--- src/rtl/mem_port_arbiter_pkg.sv ---
// mem_port_arbiter_pkg: shared width, FSM state and owner encodings for the memory port arbiter
package mem_port_arbiter_pkg;

    localparam int WORD_SIZE = 16;

    typedef enum logic [1:0] {
        ARB_IDLE,
        ARB_ACCESS,
        ARB_RESP
    } arb_state_t;

    typedef enum logic [1:0] {
        OWN_NONE,
        OWN_I,
        OWN_D
    } owner_t;

endpackage

--- src/rtl/mem_port_arbiter_counter.sv ---
// arb_latency_counter: counts down the remaining cycles of a memory access
module arb_latency_counter #(
    parameter int MEM_LATENCY = 2
) (
    input  logic clk,
    input  logic reset_n,
    input  logic load,
    input  logic dec,
    output logic zero
);
    localparam int CW = $clog2(MEM_LATENCY + 1);

    logic [CW-1:0] cnt;

    // reload on every grant, then step down once per access cycle
    always_ff @(posedge clk or negedge reset_n) begin
        if (!reset_n)
            cnt <= '0;
        else if (load)
            cnt <= CW'(MEM_LATENCY - 1);
        else if (dec)
            cnt <= cnt - 1'b1;
    end

    assign zero = cnt == '0;
endmodule

--- src/rtl/mem_port_arbiter.sv ---
// mem_port_arbiter: shares one multi-cycle memory port between instruction fetch and data access
module mem_port_arbiter
    import mem_port_arbiter_pkg::*;
#(
    parameter int WORD_SIZE    = mem_port_arbiter_pkg::WORD_SIZE,
    parameter int MEM_LATENCY  = 2,
    parameter int MAX_D_GRANTS = 4
) (
    input  logic                 clk,
    input  logic                 reset_n,
    input  logic                 i_req,
    input  logic [WORD_SIZE-1:0] i_addr,
    input  logic                 i_abort,
    output logic [WORD_SIZE-1:0] i_rdata,
    output logic                 i_ready,
    input  logic                 d_rd,
    input  logic                 d_wr,
    input  logic [WORD_SIZE-1:0] d_addr,
    input  logic [WORD_SIZE-1:0] d_wdata,
    output logic [WORD_SIZE-1:0] d_rdata,
    output logic                 d_ready,
    output logic                 if_stall,
    output logic                 mem_stall,
    output logic                 mem_read,
    output logic                 mem_write,
    output logic [WORD_SIZE-1:0] mem_addr,
    output logic [WORD_SIZE-1:0] mem_wdata,
    input  logic [WORD_SIZE-1:0] mem_rdata
);
    localparam int SW = $clog2(MAX_D_GRANTS + 1);

    arb_state_t           state;
    owner_t               owner;
    logic [WORD_SIZE-1:0] addr_q, wdata_q;
    logic                 is_wr;
    logic [SW-1:0]        d_streak;
    logic                 cnt_zero;
    logic                 access, arb, i_cand, d_cand, grant_i, grant_d, grant;

    assign access  = state == ARB_ACCESS;
    assign arb     = !access;
    assign i_ready = state == ARB_RESP && owner == OWN_I;
    assign d_ready = state == ARB_RESP && owner == OWN_D;
    // the requester completing this cycle is still holding its request, so it is masked
    assign i_cand  = arb && i_req && !i_abort && !i_ready;
    assign d_cand  = arb && (d_rd || d_wr) && !d_ready;
    assign grant_i = i_cand && (!d_cand || d_streak == SW'(MAX_D_GRANTS));
    assign grant_d = d_cand && !grant_i;
    assign grant   = grant_i || grant_d;

    assign mem_read  = access && !is_wr;
    assign mem_write = access && is_wr;
    assign mem_addr  = access ? addr_q : '0;
    assign mem_wdata = mem_write ? wdata_q : '0;
    // stalls are held low while the arbiter itself is in reset
    assign if_stall  = reset_n && i_req && !i_ready;
    assign mem_stall = reset_n && (d_rd || d_wr) && !d_ready;

    arb_latency_counter #(.MEM_LATENCY(MEM_LATENCY)) u_cnt (
        .clk    (clk),
        .reset_n(reset_n),
        .load   (grant),
        .dec    (access && !cnt_zero),
        .zero   (cnt_zero)
    );

    // access sequencing: grant and latch, run the access, capture read data, respond
    always_ff @(posedge clk or negedge reset_n) begin
        if (!reset_n) begin
            state   <= ARB_IDLE;
            owner   <= OWN_NONE;
            addr_q  <= '0;
            wdata_q <= '0;
            is_wr   <= 1'b0;
            i_rdata <= '0;
            d_rdata <= '0;
        end else if (arb) begin
            state <= grant ? ARB_ACCESS : ARB_IDLE;
            owner <= grant_i ? OWN_I : grant_d ? OWN_D : OWN_NONE;
            if (grant) begin
                addr_q  <= grant_i ? i_addr : d_addr;
                wdata_q <= grant_d ? d_wdata : '0;
                is_wr   <= grant_d && d_wr;
            end
        end else if (owner == OWN_I && i_abort) begin
            state <= ARB_IDLE;
            owner <= OWN_NONE;
        end else if (cnt_zero) begin
            state <= ARB_RESP;
            if (owner == OWN_I)
                i_rdata <= mem_rdata;
            else if (!is_wr)
                d_rdata <= mem_rdata;
        end
    end

    // count data grants made while a fetch waits, so a fetch is forced after MAX_D_GRANTS
    always_ff @(posedge clk or negedge reset_n) begin
        if (!reset_n)
            d_streak <= '0;
        else if (!i_req || grant_i)
            d_streak <= '0;
        else if (grant_d && d_streak != SW'(MAX_D_GRANTS))
            d_streak <= d_streak + 1'b1;
    end
endmodule

--- config.mk ---
export PLATFORM = ihp-sg13g2
export DESIGN_NAME = mem_port_arbiter
export DESIGN_NICKNAME = d
export VERILOG_FILES = /design/src/rtl/mem_port_arbiter_pkg.sv /design/src/rtl/mem_port_arbiter_counter.sv /design/src/rtl/mem_port_arbiter.sv
export SDC_FILE = /design/constraint.sdc
export NUM_CORES = 1
export LEC_CHECK = 0
export BUFFER_PORTS_ARGS = -buffer_cell sg13g2_buf_2
export CAP_MARGIN = 10
export CORE_ASPECT_RATIO = 0.7
export CORE_MARGIN = 24
export CORE_UTILIZATION = 35
export CTS_CLUSTER_DIAMETER = 100
export DETAILED_ROUTE_END_ITERATION = 7
export PLACE_DENSITY = 0.65
export SLEW_MARGIN = 10
export SYNTH_ARGS = -nofsm -noshare
export SYNTH_HDL_FRONTEND = slang
export SYNTH_HIERARCHICAL = 1
export SYNTH_SLANG_ARGS = --single-unit
--- constraint.sdc ---
create_clock -name clk -period 1.2 [get_ports clk]
set_input_delay 0.06 -clock clk [delete_from_list [all_inputs] [get_ports clk]]
set_output_delay 0.06 -clock clk [all_outputs]
set_load 0.01 [all_outputs]
==> results.sh, run 1 <==
export IMPL_status="finished with violations"
export IMPL_violations="fanout limit"
export IMPL_synthesis_area_um2=6200
export IMPL_yosys_top_cells_count="dfrbpq_1, inv_1, mux2_1"
export IMPL_yosysMostFrequentCell="dfrbpq_1"
export IMPL_grt_max_degree=17
export IMPL_power_density_nw_per_um2=1220
export IMPL_insertion_delay_ps=300
export IMPL_fmax_ghz=0.835
export IMPL_synth_cell_types=26
export IMPL_end_kind="flop"
export IMPL_cp_required_ps=1360
export IMPL_rows=28
export IMPL_critPathTopFamily="compound AO/OA/AOI/OAI gates"
export IMPL_overflow=0
export IMPL_slew_headroom_pct=90.8
export IMPL_synth_area_leaders="dfrbpq_1, mux2_1, inv_1, a221oi_1, nor2b_1"
export IMPL_wl_metal4_um=237
export IMPL_yosysTopAreaCellShare_pct=58.5
export IMPL_crit_type="reg2reg"
export IMPL_r2r_slack_ps=3
export IMPL_drt_vias_per_instance=5.26
export IMPL_leakage_uw=0.536
export IMPL_diodes=0
export IMPL_syn2layout_area_growth_pct=57.8
export IMPL_clk_pin_slew_ps=30
export IMPL_drv_slew=0
export IMPL_grt_pass1_vias=3477
export IMPL_dp_cells=501
export IMPL_rr_startpoint="owner[1]$_DFFE_PN0P_"
export IMPL_root_buffer="buf_8"
export IMPL_numPortBuffers=139
export IMPL_cts_inserted_buffers=17
export IMPL_cts_tree="built"
export IMPL_ff2ff_path_depth=7
export IMPL_dieHeight_um=159
export IMPL_gr_usage_all_layers_pct=6.94
export IMPL_avgSynthCellArea_um2=18.8
export IMPL_hpwl_um=12400
export IMPL_tightestPinTransition_ps=229
export IMPL_grt_pass1_wl_um=25600
export IMPL_fillerInstances=854
export IMPL_start_util_pct=36.9
export IMPL_critPathLaunchType="flop"
export IMPL_grt_setup_unrepaired="yes"
export IMPL_core_area_um2=16800
export IMPL_synth_area_leader_cell="dfrbpq_1"
export IMPL_worst_path_most_repeated_cell="a221oi_1"
export IMPL_drt_total_wl_um=17200
export IMPL_stdcell_count=604
export IMPL_wl_metal3_um=8140
export IMPL_ys_ff_latch=74
export IMPL_vias=3176
export IMPL_syn_nets=400
export IMPL_vdd_drop_max_uv=10400
export IMPL_slowest_delay_ps=180
export IMPL_fin_crit_ps=1200
export IMPL_drt_metal2_wl_um=8810
export IMPL_synth_flop_cell="dfrbpq_1"
export IMPL_cts_max_level=4
export IMPL_setup_viol=0
export IMPL_hold_viol=0
export IMPL_r2r_end="addr_q[10]$_DFFE_PN0P_"
export IMPL_tapCellCount=0
export IMPL_critPathSlowestCell="dfrbpq_1"
export IMPL_cp_max_fo=8
export IMPL_fp_dieW_um=207
export IMPL_antenna_found_initial=0
export IMPL_drt_initial_drc_count=180
export IMPL_cp_arrival_ps=1360
export IMPL_ys_warnings_count=4
export IMPL_path_cells="nor2b_1 > a221oi_1 > a221oi_1 > buf_2 > buf_4 > nor2b_2 > a221oi_1"
export IMPL_clkSinkCount=74
export IMPL_fanout_violations=1
export IMPL_drt_pass1_iterations=4
export IMPL_hp_class="in2async"
export IMPL_cts_max_path_buffers=2
export IMPL_drv_cap=0
export IMPL_antenna_left=0
export IMPL_io_pins=140
export IMPL_period_share_pct=99.8
export IMPL_netlist_instances=330
export IMPL_fin_skew_ps=13.0
export IMPL_drive_above_1_share_pct=33.4
export IMPL_drc_errors=0
export IMPL_cp_buffers_inverters=2
export IMPL_final_nets=670
export IMPL_avgRoutedWirePerCell_um=28.5
export IMPL_ys_seq_area_share_pct=58.5
export IMPL_gp_congestion=0.570
export IMPL_die_area_um2=33000
export IMPL_holdWs_ps=42.6
## through the flow
stage	TNS (ps)	setup slack [ps]	total power, uW	area [um^2]	utilization (%)
2_1_floorplan	0	90.7	7160	6200	-
3_3_place_gp	-4.49	-4.49	8540	7670	45.6
3_5_place_dp	-473	-48.2	8630	7670	45.6
4_1_cts	-26.2	-14.1	11800	9650	57.4
5_1_grt	-1350	-78.7	12600	9790	58.2
6_report	0	2.83	11900	9790	58.2
## report_power, final
part	total [uW]	switching (uW)	internal (uW)
Clock	2830	824	2010
Sequential	5240	345	4900
Combinational	3850	1820	2040
Total	11900	2990	8940
## worst reg2reg max path: cells and delay by family (launching register included)
family	cells	stage delay, ps
buffers and inverters	2	290
AOI/OAI and AO/OA	3	340
DFF	1	180
and+or+nand+nor	2	270
## area by class of cell
type                            instances  area, um^2  share of cell area [%]
Sequential cell                        74        3630                    37.1
Timing Repair Buffer                  269        3000                    30.7
Multi-Input combinational cell        181        2060                    21.0
Clock buffer                           17         749                    7.66
Inverter                               57         312                    3.19
Clock inverter                          6        32.7                   0.334
## registers in the layout, indices dropped and copies added (netlist names), 2 cells and up
signal     count
addr_q        16
d_rdata       16
d_streak       3
i_rdata       16
owner          2
state          2
u_cnt/cnt      2
wdata_q       16
## layout by cell type, fill, tap and decap left out, types with 2 or more instances in the layout
cell / instances
nand3b_1: 3
nor2_1: 21
buf_1: 37
buf_16: 16
buf_4: 9
nand3_1: 2
dfrbpq_1: 71
a21o_1: 3
inv_1: 62
nand2b_1: 2
dlygate4sd3_1: 66
a221oi_1: 18
nor2b_2: 8
o21ai_1: 20
mux2_1: 33
buf_8: 8
nor2b_1: 17
nand2_1: 20
and2_1: 18
nor2_2: 2
dfrbpq_2: 3
buf_2: 150
a21oi_1: 4
## what timing repair did
item                       CTS  global route
pin swaps                    1             3
resized for setup           15            20
setup endpoints to repair   47            68
hold endpoints to repair    68             0
setup buffers                8             6
hold buffers                66             0
## worst max-delay path by stage
stage / start / endpoint / slack (ps) / cells after the start
2_1_floorplan: state[1]$_DFFE_PN0P_ / u_cnt/cnt[1]$_DFFE_PN0P_ / 90 / 9
3_3_place_gp: owner[1]$_DFFE_PN0P_ / addr_q[10]$_DFFE_PN0P_ / -4 / 7
3_5_place_dp: owner[1]$_DFFE_PN0P_ / wdata_q[12]$_DFFE_PN0P_ / -50 / 8
4_1_cts: state[0]$_DFFE_PN0P_ / mem_wdata[3] / -10 / 6
5_1_grt: owner[1]$_DFFE_PN0P_ / addr_q[10]$_DFFE_PN0P_ / -80 / 7
6_report: owner[1]$_DFFE_PN0P_ / addr_q[10]$_DFFE_PN0P_ / 3 / 7
## layer usage
metal	track usage, %	vias to the layer above	share of wire (%)
Metal1	-	1678	-
Metal2	15.9	1459	51
Metal3	12.2	39	47
Metal4	0	0	1.4
Metal5	0	-	0
## logic make-up after synthesis
logic type             count (synthesis)  synth area share (%)
flip-flops                            74                  58.5
multiplexers                          33                  9.66
buffers and inverters                 75                  8.96
AND/OR/NAND/NOR                      101                  14.3
AO/OA/AOI/OAI                         47                  8.66
(Power assumes the default switching activity.)
==> run 2, diff against run 1 <==
--- a/config.mk
+++ b/config.mk
@@ -5,10 +5,11 @@
 export SDC_FILE = /design/constraint.sdc
 export NUM_CORES = 1
 export LEC_CHECK = 0
+export ABC_AREA = 1
 export BUFFER_PORTS_ARGS = -buffer_cell sg13g2_buf_2
 export CAP_MARGIN = 10
 export CORE_ASPECT_RATIO = 0.7
-export CORE_MARGIN = 24
+export CORE_MARGIN = 20
 export CORE_UTILIZATION = 35
 export CTS_CLUSTER_DIAMETER = 100
 export DETAILED_ROUTE_END_ITERATION = 7
==> run 2 against run 1 <==
Compared with the run above: the flow still finishes with violations (fanout limit); maximum frequency rose by 4.8%; final cell count rose by 13%; synthesized area rose by 2.4%; flip-flop and latch count did not move; global-route usage fell by 0.093 points; first-iteration DRC count fell by 16%; clock skew fell by 6.0 ps; via count rose by 9.3%; cell area rose by 0.85%; total power fell by 1.6%; register-to-register slack improved by 70 ps; non-clock buffer count fell by 7; critical path type is now reg2out; largest power group unchanged.
==> results.sh, run 2 <==
export IMPL_layout_common_cells="buf_2, nand2_1, dfrbpq_1"
export IMPL_grt_pass1_wl_um=24100
export IMPL_leakage_uw=0.571
export IMPL_avgRoutedWirePerCell_um=23.5
export IMPL_yosysTopAreaCellShare_pct=57.1
export IMPL_pre_cts_ws_ps=34.3
export IMPL_syn2layout_area_growth_pct=55.4
export IMPL_critPathLaunchType="flop"
export IMPL_power_density_nw_per_um2=1190
export IMPL_grt_util_metal2_pct=15.4
export IMPL_drive_above_1_share_pct=32.0
export IMPL_fmax_ghz=0.875
export IMPL_synth_area_leaders="dfrbpq_1, nand2_1, o21ai_1, nand3_1, inv_1"
export IMPL_layout_commonest_cell="buf_2"
export IMPL_numPortBuffers=139
export IMPL_dieHeight_um=153
export IMPL_end_kind="primary output"
export IMPL_hold_viol=0
export IMPL_fp_dieW_um=201
export IMPL_post_dp_cell_area_um2=7840
export IMPL_yosys_top_cells_count="nand2_1, dfrbpq_1, inv_1"
export IMPL_clk_pin_slew_ps=30
export IMPL_gr_usage_all_layers_pct=6.85
export IMPL_drv_slew=0
export IMPL_synthesis_area_um2=6350
export IMPL_antenna_left=0
export IMPL_holdWs_ps=12.7
export IMPL_synth_cell_types=24
export IMPL_vdd_drop_max_uv=11000
export IMPL_drt_pass1_iterations=4
export IMPL_final_cell_area_um2=9870
export IMPL_root_buffer="buf_8"
export IMPL_rr_startpoint="state[1]$_DFFE_PN0P_"
export IMPL_ys_ff_latch=74
export IMPL_vias=3470
export IMPL_grt_pass1_vias=3807
export IMPL_drt_vias_per_instance=5.10
export IMPL_fin_crit_ps=1140
export IMPL_cts_inserted_buffers=17
export IMPL_violations="fanout limit"
export IMPL_path_cells="inv_2 > nand2_2 > buf_8 > nor2_2 > inv_2 > buf_8 > nor2_2 > buf_2"
export IMPL_tightestPinTransition_ps=240
export IMPL_slew_headroom_pct=90.4
export IMPL_grt_use_metal3_pct=12.3
export IMPL_ys_seq_area_share_pct=57.1
export IMPL_crit_type="reg2out"
export IMPL_ys_warnings_count=4
export IMPL_tapCellCount=0
export IMPL_cp_buffers_inverters=5
export IMPL_cts_max_level=4
export IMPL_core_area_um2=17600
export IMPL_drt_initial_drc_count=152
export IMPL_die_area_um2=30700
export IMPL_fanout_violations=1
export IMPL_rows=29
export IMPL_period_share_pct=95.2
export IMPL_final_nets=747
export IMPL_gr_usage_metal4_pct=0
export IMPL_hpwl_um=12100
export IMPL_antenna_found_initial=0
export IMPL_grt_setup_unrepaired="yes"
export IMPL_cp_arrival_ps=1080
export IMPL_critPathTopFamily="buffers and inverters"
export IMPL_slowest_delay_ps=170
export IMPL_hp_start="d_addr[14]"
export IMPL_yosysMostFrequentCell="nand2_1"
export IMPL_drv_cap=0
export IMPL_setup_viol=0
export IMPL_synth_flop_cell="dfrbpq_1"
export IMPL_syn_nets=486
export IMPL_overflow=0
export IMPL_cp_max_fo=8
export IMPL_fin_skew_ps=6.95
export IMPL_status="finished with violations"
export IMPL_avgSynthCellArea_um2=15.3
export IMPL_gp_congestion=0.540
export IMPL_clkSinkCount=74
export IMPL_drt_total_wl_um=16000
export IMPL_insertion_delay_ps=290
export IMPL_grt_busiest_layer="Metal2"
export IMPL_critPathSlowestCell="dfrbpq_1"
export IMPL_cp_required_ps=1140
export IMPL_cts_tree="built"
export IMPL_netlist_instances=416
export IMPL_synth_area_leader_cell="dfrbpq_1"
export IMPL_grt_max_degree=17
export IMPL_hp_class="in2reg"
export IMPL_layout_setup_ws_ps=57.6
export IMPL_start_util_pct=36.0
export IMPL_cts_max_path_buffers=2
export IMPL_diodes=0
export IMPL_crit_start="state[1]$_DFFE_PN0P_"
export IMPL_io_pins=140
export IMPL_drc_errors=0
[run 2: changes by cell type after synthesis, moves of 6 or more]
cell / previous run / this run
a221oi_1: 18 / 0
nand3_1: 2 / 37
a21oi_1: 5 / 18
buf_4: 8 / 2
mux2_1: 33 / 0
and2_1: 19 / 0
buf_1: 3 / 9
o21ai_1: 20 / 51
nand2_1: 21 / 90
[run 2: logic make-up after synthesis]
group	count (synthesis)	share of synthesized area (%)
AND/OR/NAND/NOR	185	23.6
buffers and inverters	85	8.83
flip-flops	74	57.1
AO/OA/AOI/OAI	71	10.3
XOR/XNOR	1	0.229
[run 2: layout make-up]
| cell class | instances | area [um^2] |
|---|---|---|
| timing repair buffer | 262 | 2860 |
| clock inverter | 6 | 32.7 |
| inverter | 65 | 376 |
| multi-input combinational | 257 | 2230 |
| sequential | 74 | 3630 |
| clock buffer | 17 | 749 |
| fill | 950 | 7760 |
[run 2: worst register-to-register path: cells and delay by family (launching register included)]
family | cells | stage delay [ps]
compound gates | 2 | 170
flops | 1 | 180
simple gates | 3 | 300
buf+inv | 4 | 350
[run 2: what timing repair did]
action | in CTS | in global routing
pin swaps | 0 | 5
endpoints found under the setup margin | 23 | 55
cloned | 0 | 0
setup buffers | 0 | 15
gates resized for setup | 6 | 37
hold buffers | 59 | 0
hold endpoints to repair | 72 | 0
[run 2: per-layer routing]
layer   wire length [um]  part of all wire (%)  vias up
Metal5                 0                     0        -
Metal4               115                  0.72        0
Metal3              7740                    48       28
Metal2              8130                    51     1552
Metal1                 -                     -     1890
[run 2: power breakdown]
part	internal, uW	total (uW)	switching, uW
combinational	1750	3790	2030
sequential	4820	5120	294
clock	2010	2830	819
[run 2: worst paths after layout]
check	to	slack, ps	depth (start not counted)
max	mem_wdata[15]	60	8
min	addr_q[14]$_DFFE_PN0P_	10	5
max reg2reg	wdata_q[4]$_DFFE_PN0P_	70	9
min reg2reg	d_rdata[0]$_DFFE_PN0P_	290	2
max in group asynchronous	addr_q[6]$_DFFE_PN0P_	390	4
min in group asynchronous	wdata_q[7]$_DFFE_PN0P_	380	2
[run 2: through the flow]
step                      total power (uW)  instances  utilization [%]  setup TNS [ps]
final                                11700        681             56.0               0
after CTS                            11400        667             54.5               0
after global routing                 12300        681             56.0           -65.4
after detailed placement              8380        585             44.5               0
after global placement                8290        585             44.5               0
after floorplan                       6960        416                -               0
==> run 3, diff against run 2 <==
--- a/config.mk
+++ b/config.mk
@@ -13,7 +13,7 @@
 export CORE_UTILIZATION = 35
 export CTS_CLUSTER_DIAMETER = 100
 export DETAILED_ROUTE_END_ITERATION = 7
-export PLACE_DENSITY = 0.65
+export PLACE_DENSITY = 0.7
 export SLEW_MARGIN = 10
 export SYNTH_ARGS = -nofsm -noshare
 export SYNTH_HDL_FRONTEND = slang
==> run 3 against run 2 <==
Compared with the run above: register-to-register slack hardly changed; critical path depth unchanged; combinational power shrank 1%; first-iteration DRC count up 29%; clock skew down 1.7 ps; core utilization is 0.55 points lower; maximum frequency down 2.0%; global-route usage grew 0.39 points; worst setup slack lost 24 ps; cell area shrank 0.97%; total power is 0.16% lower; the run still ends with fanout limit unresolved; largest cell class unchanged; non-clock buffer count decreased by 2.
==> results.sh, run 3 (same netlist as run 2, synthesis figures left out) <==
export IMPL_status="finished with violations"
export IMPL_violations="fanout limit"
export IMPL_layout_common_cells="buf_2, nand2_1, dfrbpq_1"
export IMPL_worstHoldEndpoint="addr_q[10]$_DFFE_PN0P_"
export IMPL_netSwitchingPower_uw=3140
export IMPL_overflow=0
export IMPL_avgRoutedWirePerCell_um=24.5
export IMPL_comb_power_share_pct=32.0
export IMPL_grt_pass1_vias=3712
export IMPL_hpwl_um=12600
export IMPL_die_area_um2=30700
export IMPL_drv_cap=0
export IMPL_root_buffer="buf_8"
export IMPL_period_share_pct=97.2
export IMPL_intPower_uw=8570
export IMPL_grt_max_degree=17
export IMPL_vias=3522
export IMPL_crit_type="reg2out"
export IMPL_pre_cts_ws_ps=-19.5
export IMPL_drt_total_wl_um=16600
export IMPL_grt_pass1_wl_um=25400
export IMPL_final_nets=745
export IMPL_fp_dieW_um=201
export IMPL_final_util_pct=55.4
export IMPL_drt_vias_per_instance=5.19
export IMPL_numPortBuffers=139
export IMPL_power_density_nw_per_um2=1200
export IMPL_drive_above_1_share_pct=30.8
export IMPL_cts_tree="built"
export IMPL_cts_max_path_buffers=2
export IMPL_clkSinkCount=74
export IMPL_drv_slew=0
export IMPL_drt_initial_drc_count=196
export IMPL_leakage_uw=0.571
export IMPL_cp_required_ps=1140
export IMPL_antenna_left=0
export IMPL_hold_viol=0
export IMPL_ff2ff_path_depth=9
export IMPL_critPathLaunchType="flop"
export IMPL_io_pins=140
export IMPL_hp_start="d_addr[10]"
export IMPL_tapCellCount=0
export IMPL_dieHeight_um=153
export IMPL_cts_max_level=4
export IMPL_slew_headroom_pct=90.6
export IMPL_r2r_end="addr_q[13]$_DFFE_PN0P_"
export IMPL_r2r_slack_ps=60
export IMPL_syn2layout_area_growth_pct=53.9
export IMPL_start_util_pct=36.0
export IMPL_drc_errors=0
export IMPL_tightestPinTransition_ps=237
export IMPL_cp_arrival_ps=1110
export IMPL_cts_inserted_buffers=17
export IMPL_setup_viol=0
export IMPL_fin_skew_ps=5.22
export IMPL_antenna_found_initial=0
export IMPL_fanout_violations=1
export IMPL_hp_class="in2reg"
export IMPL_pwr_share_seq_pct=43.8
export IMPL_rows=29
export IMPL_diodes=0
export IMPL_insertion_delay_ps=290
export IMPL_fin_crit_ps=1170
export IMPL_cp_max_fo=7
export IMPL_grt_setup_unrepaired="yes"
export IMPL_p_sw_share_pct=26.8
export IMPL_fmax_ghz=0.858
export IMPL_clockPowerShare_pct=24.2
export IMPL_core_area_um2=17600
export IMPL_hold_depth=5
export IMPL_vdd_drop_max_uv=15100
export IMPL_rr_startpoint="state[1]$_DFFE_PN0P_"
export IMPL_layout_setup_ws_ps=33.9
export IMPL_drt_pass1_iterations=4
export IMPL_gr_usage_all_layers_pct=7.24
export IMPL_clk_pin_slew_ps=30
export IMPL_gp_congestion=0.566
export IMPL_end_kind="primary output"
export IMPL_layout_commonest_cell="buf_2"
[run 3: timing repair]
action / 4_1_cts / 5_1_grt
endpoints found under the setup margin: 23 / 62
gates resized for setup: 7 / 25
hold buffers: 53 / 0
hold endpoints to repair: 68 / 0
pin swaps: 2 / 8
setup buffers: 3 / 17
[run 3: how the worst max path moves through the flow]
stage | startpoint | slack, ps | cells past startpoint | end
floorplan | owner[1]$_DFFE_PN0P_ | 120 | 12 | u_cnt/cnt[1]$_DFFE_PN0P_
global placement | state[0]$_DFFE_PN0P_ | 70 | 9 | wdata_q[9]$_DFFE_PN0P_
detailed placement | state[1]$_DFFE_PN0P_ | -20 | 9 | addr_q[13]$_DFFE_PN0P_
CTS | state[0]$_DFFE_PN0P_ | -7 | 7 | mem_wdata[0]
finish | state[1]$_DFFE_PN0P_ | 30 | 8 | mem_wdata[5]
global route | state[1]$_DFFE_PN0P_ | -50 | 8 | mem_wdata[5]
[run 3: critical path: stages, from the launching register on]
cell,delay [ps]
dfrbpq_1,170
inv_2,40
nand2_2,80
buf_8,100
nor2_2,90
inv_2,50
buf_4,90
nor2_1,80
buf_2,110
[run 3: cell type report]
cell class,count,area (um^2)
Fill cell,977,7850
Clock inverter,6,32.7
Sequential cell,74,3630
Clock buffer,17,749
Multi-Input combinational cell,257,2200
Inverter,65,374
Timing Repair Buffer,260,2790
[run 3: metal layers]
layer	share of wire [%]	up-vias	wire (um)	global-route usage, %
Metal1	-	1881	-	-
Metal2	51	1594	8440	16.4
Metal3	48	47	8020	12.9
Metal4	1.1	0	190	0
Metal5	0	-	0	0
[run 3: stage by stage]
stage	power, uW	cell area, um^2	hold WS [ps]	setup TNS, ps	cells
finish	11700	9770	14.6	0	679
global route	12300	9770	13.1	-375	679
CTS	11500	9570	1.13	-20.0	664
detailed placement	8490	7880	233	-19.5	585
global placement	8380	7880	230	0	585
floorplan	6960	6350	157	0	416
[run 3: power groups by stage]
stage | Clock [uW] | Sequential, uW | Combinational, uW
floorplan | 0 | 5160 | 1800
global placement | 0 | 5130 | 3250
detailed placement | 0 | 5150 | 3350
CTS | 2880 | 5130 | 3530
global route | 2980 | 5200 | 4150
finish | 2830 | 5130 | 3750
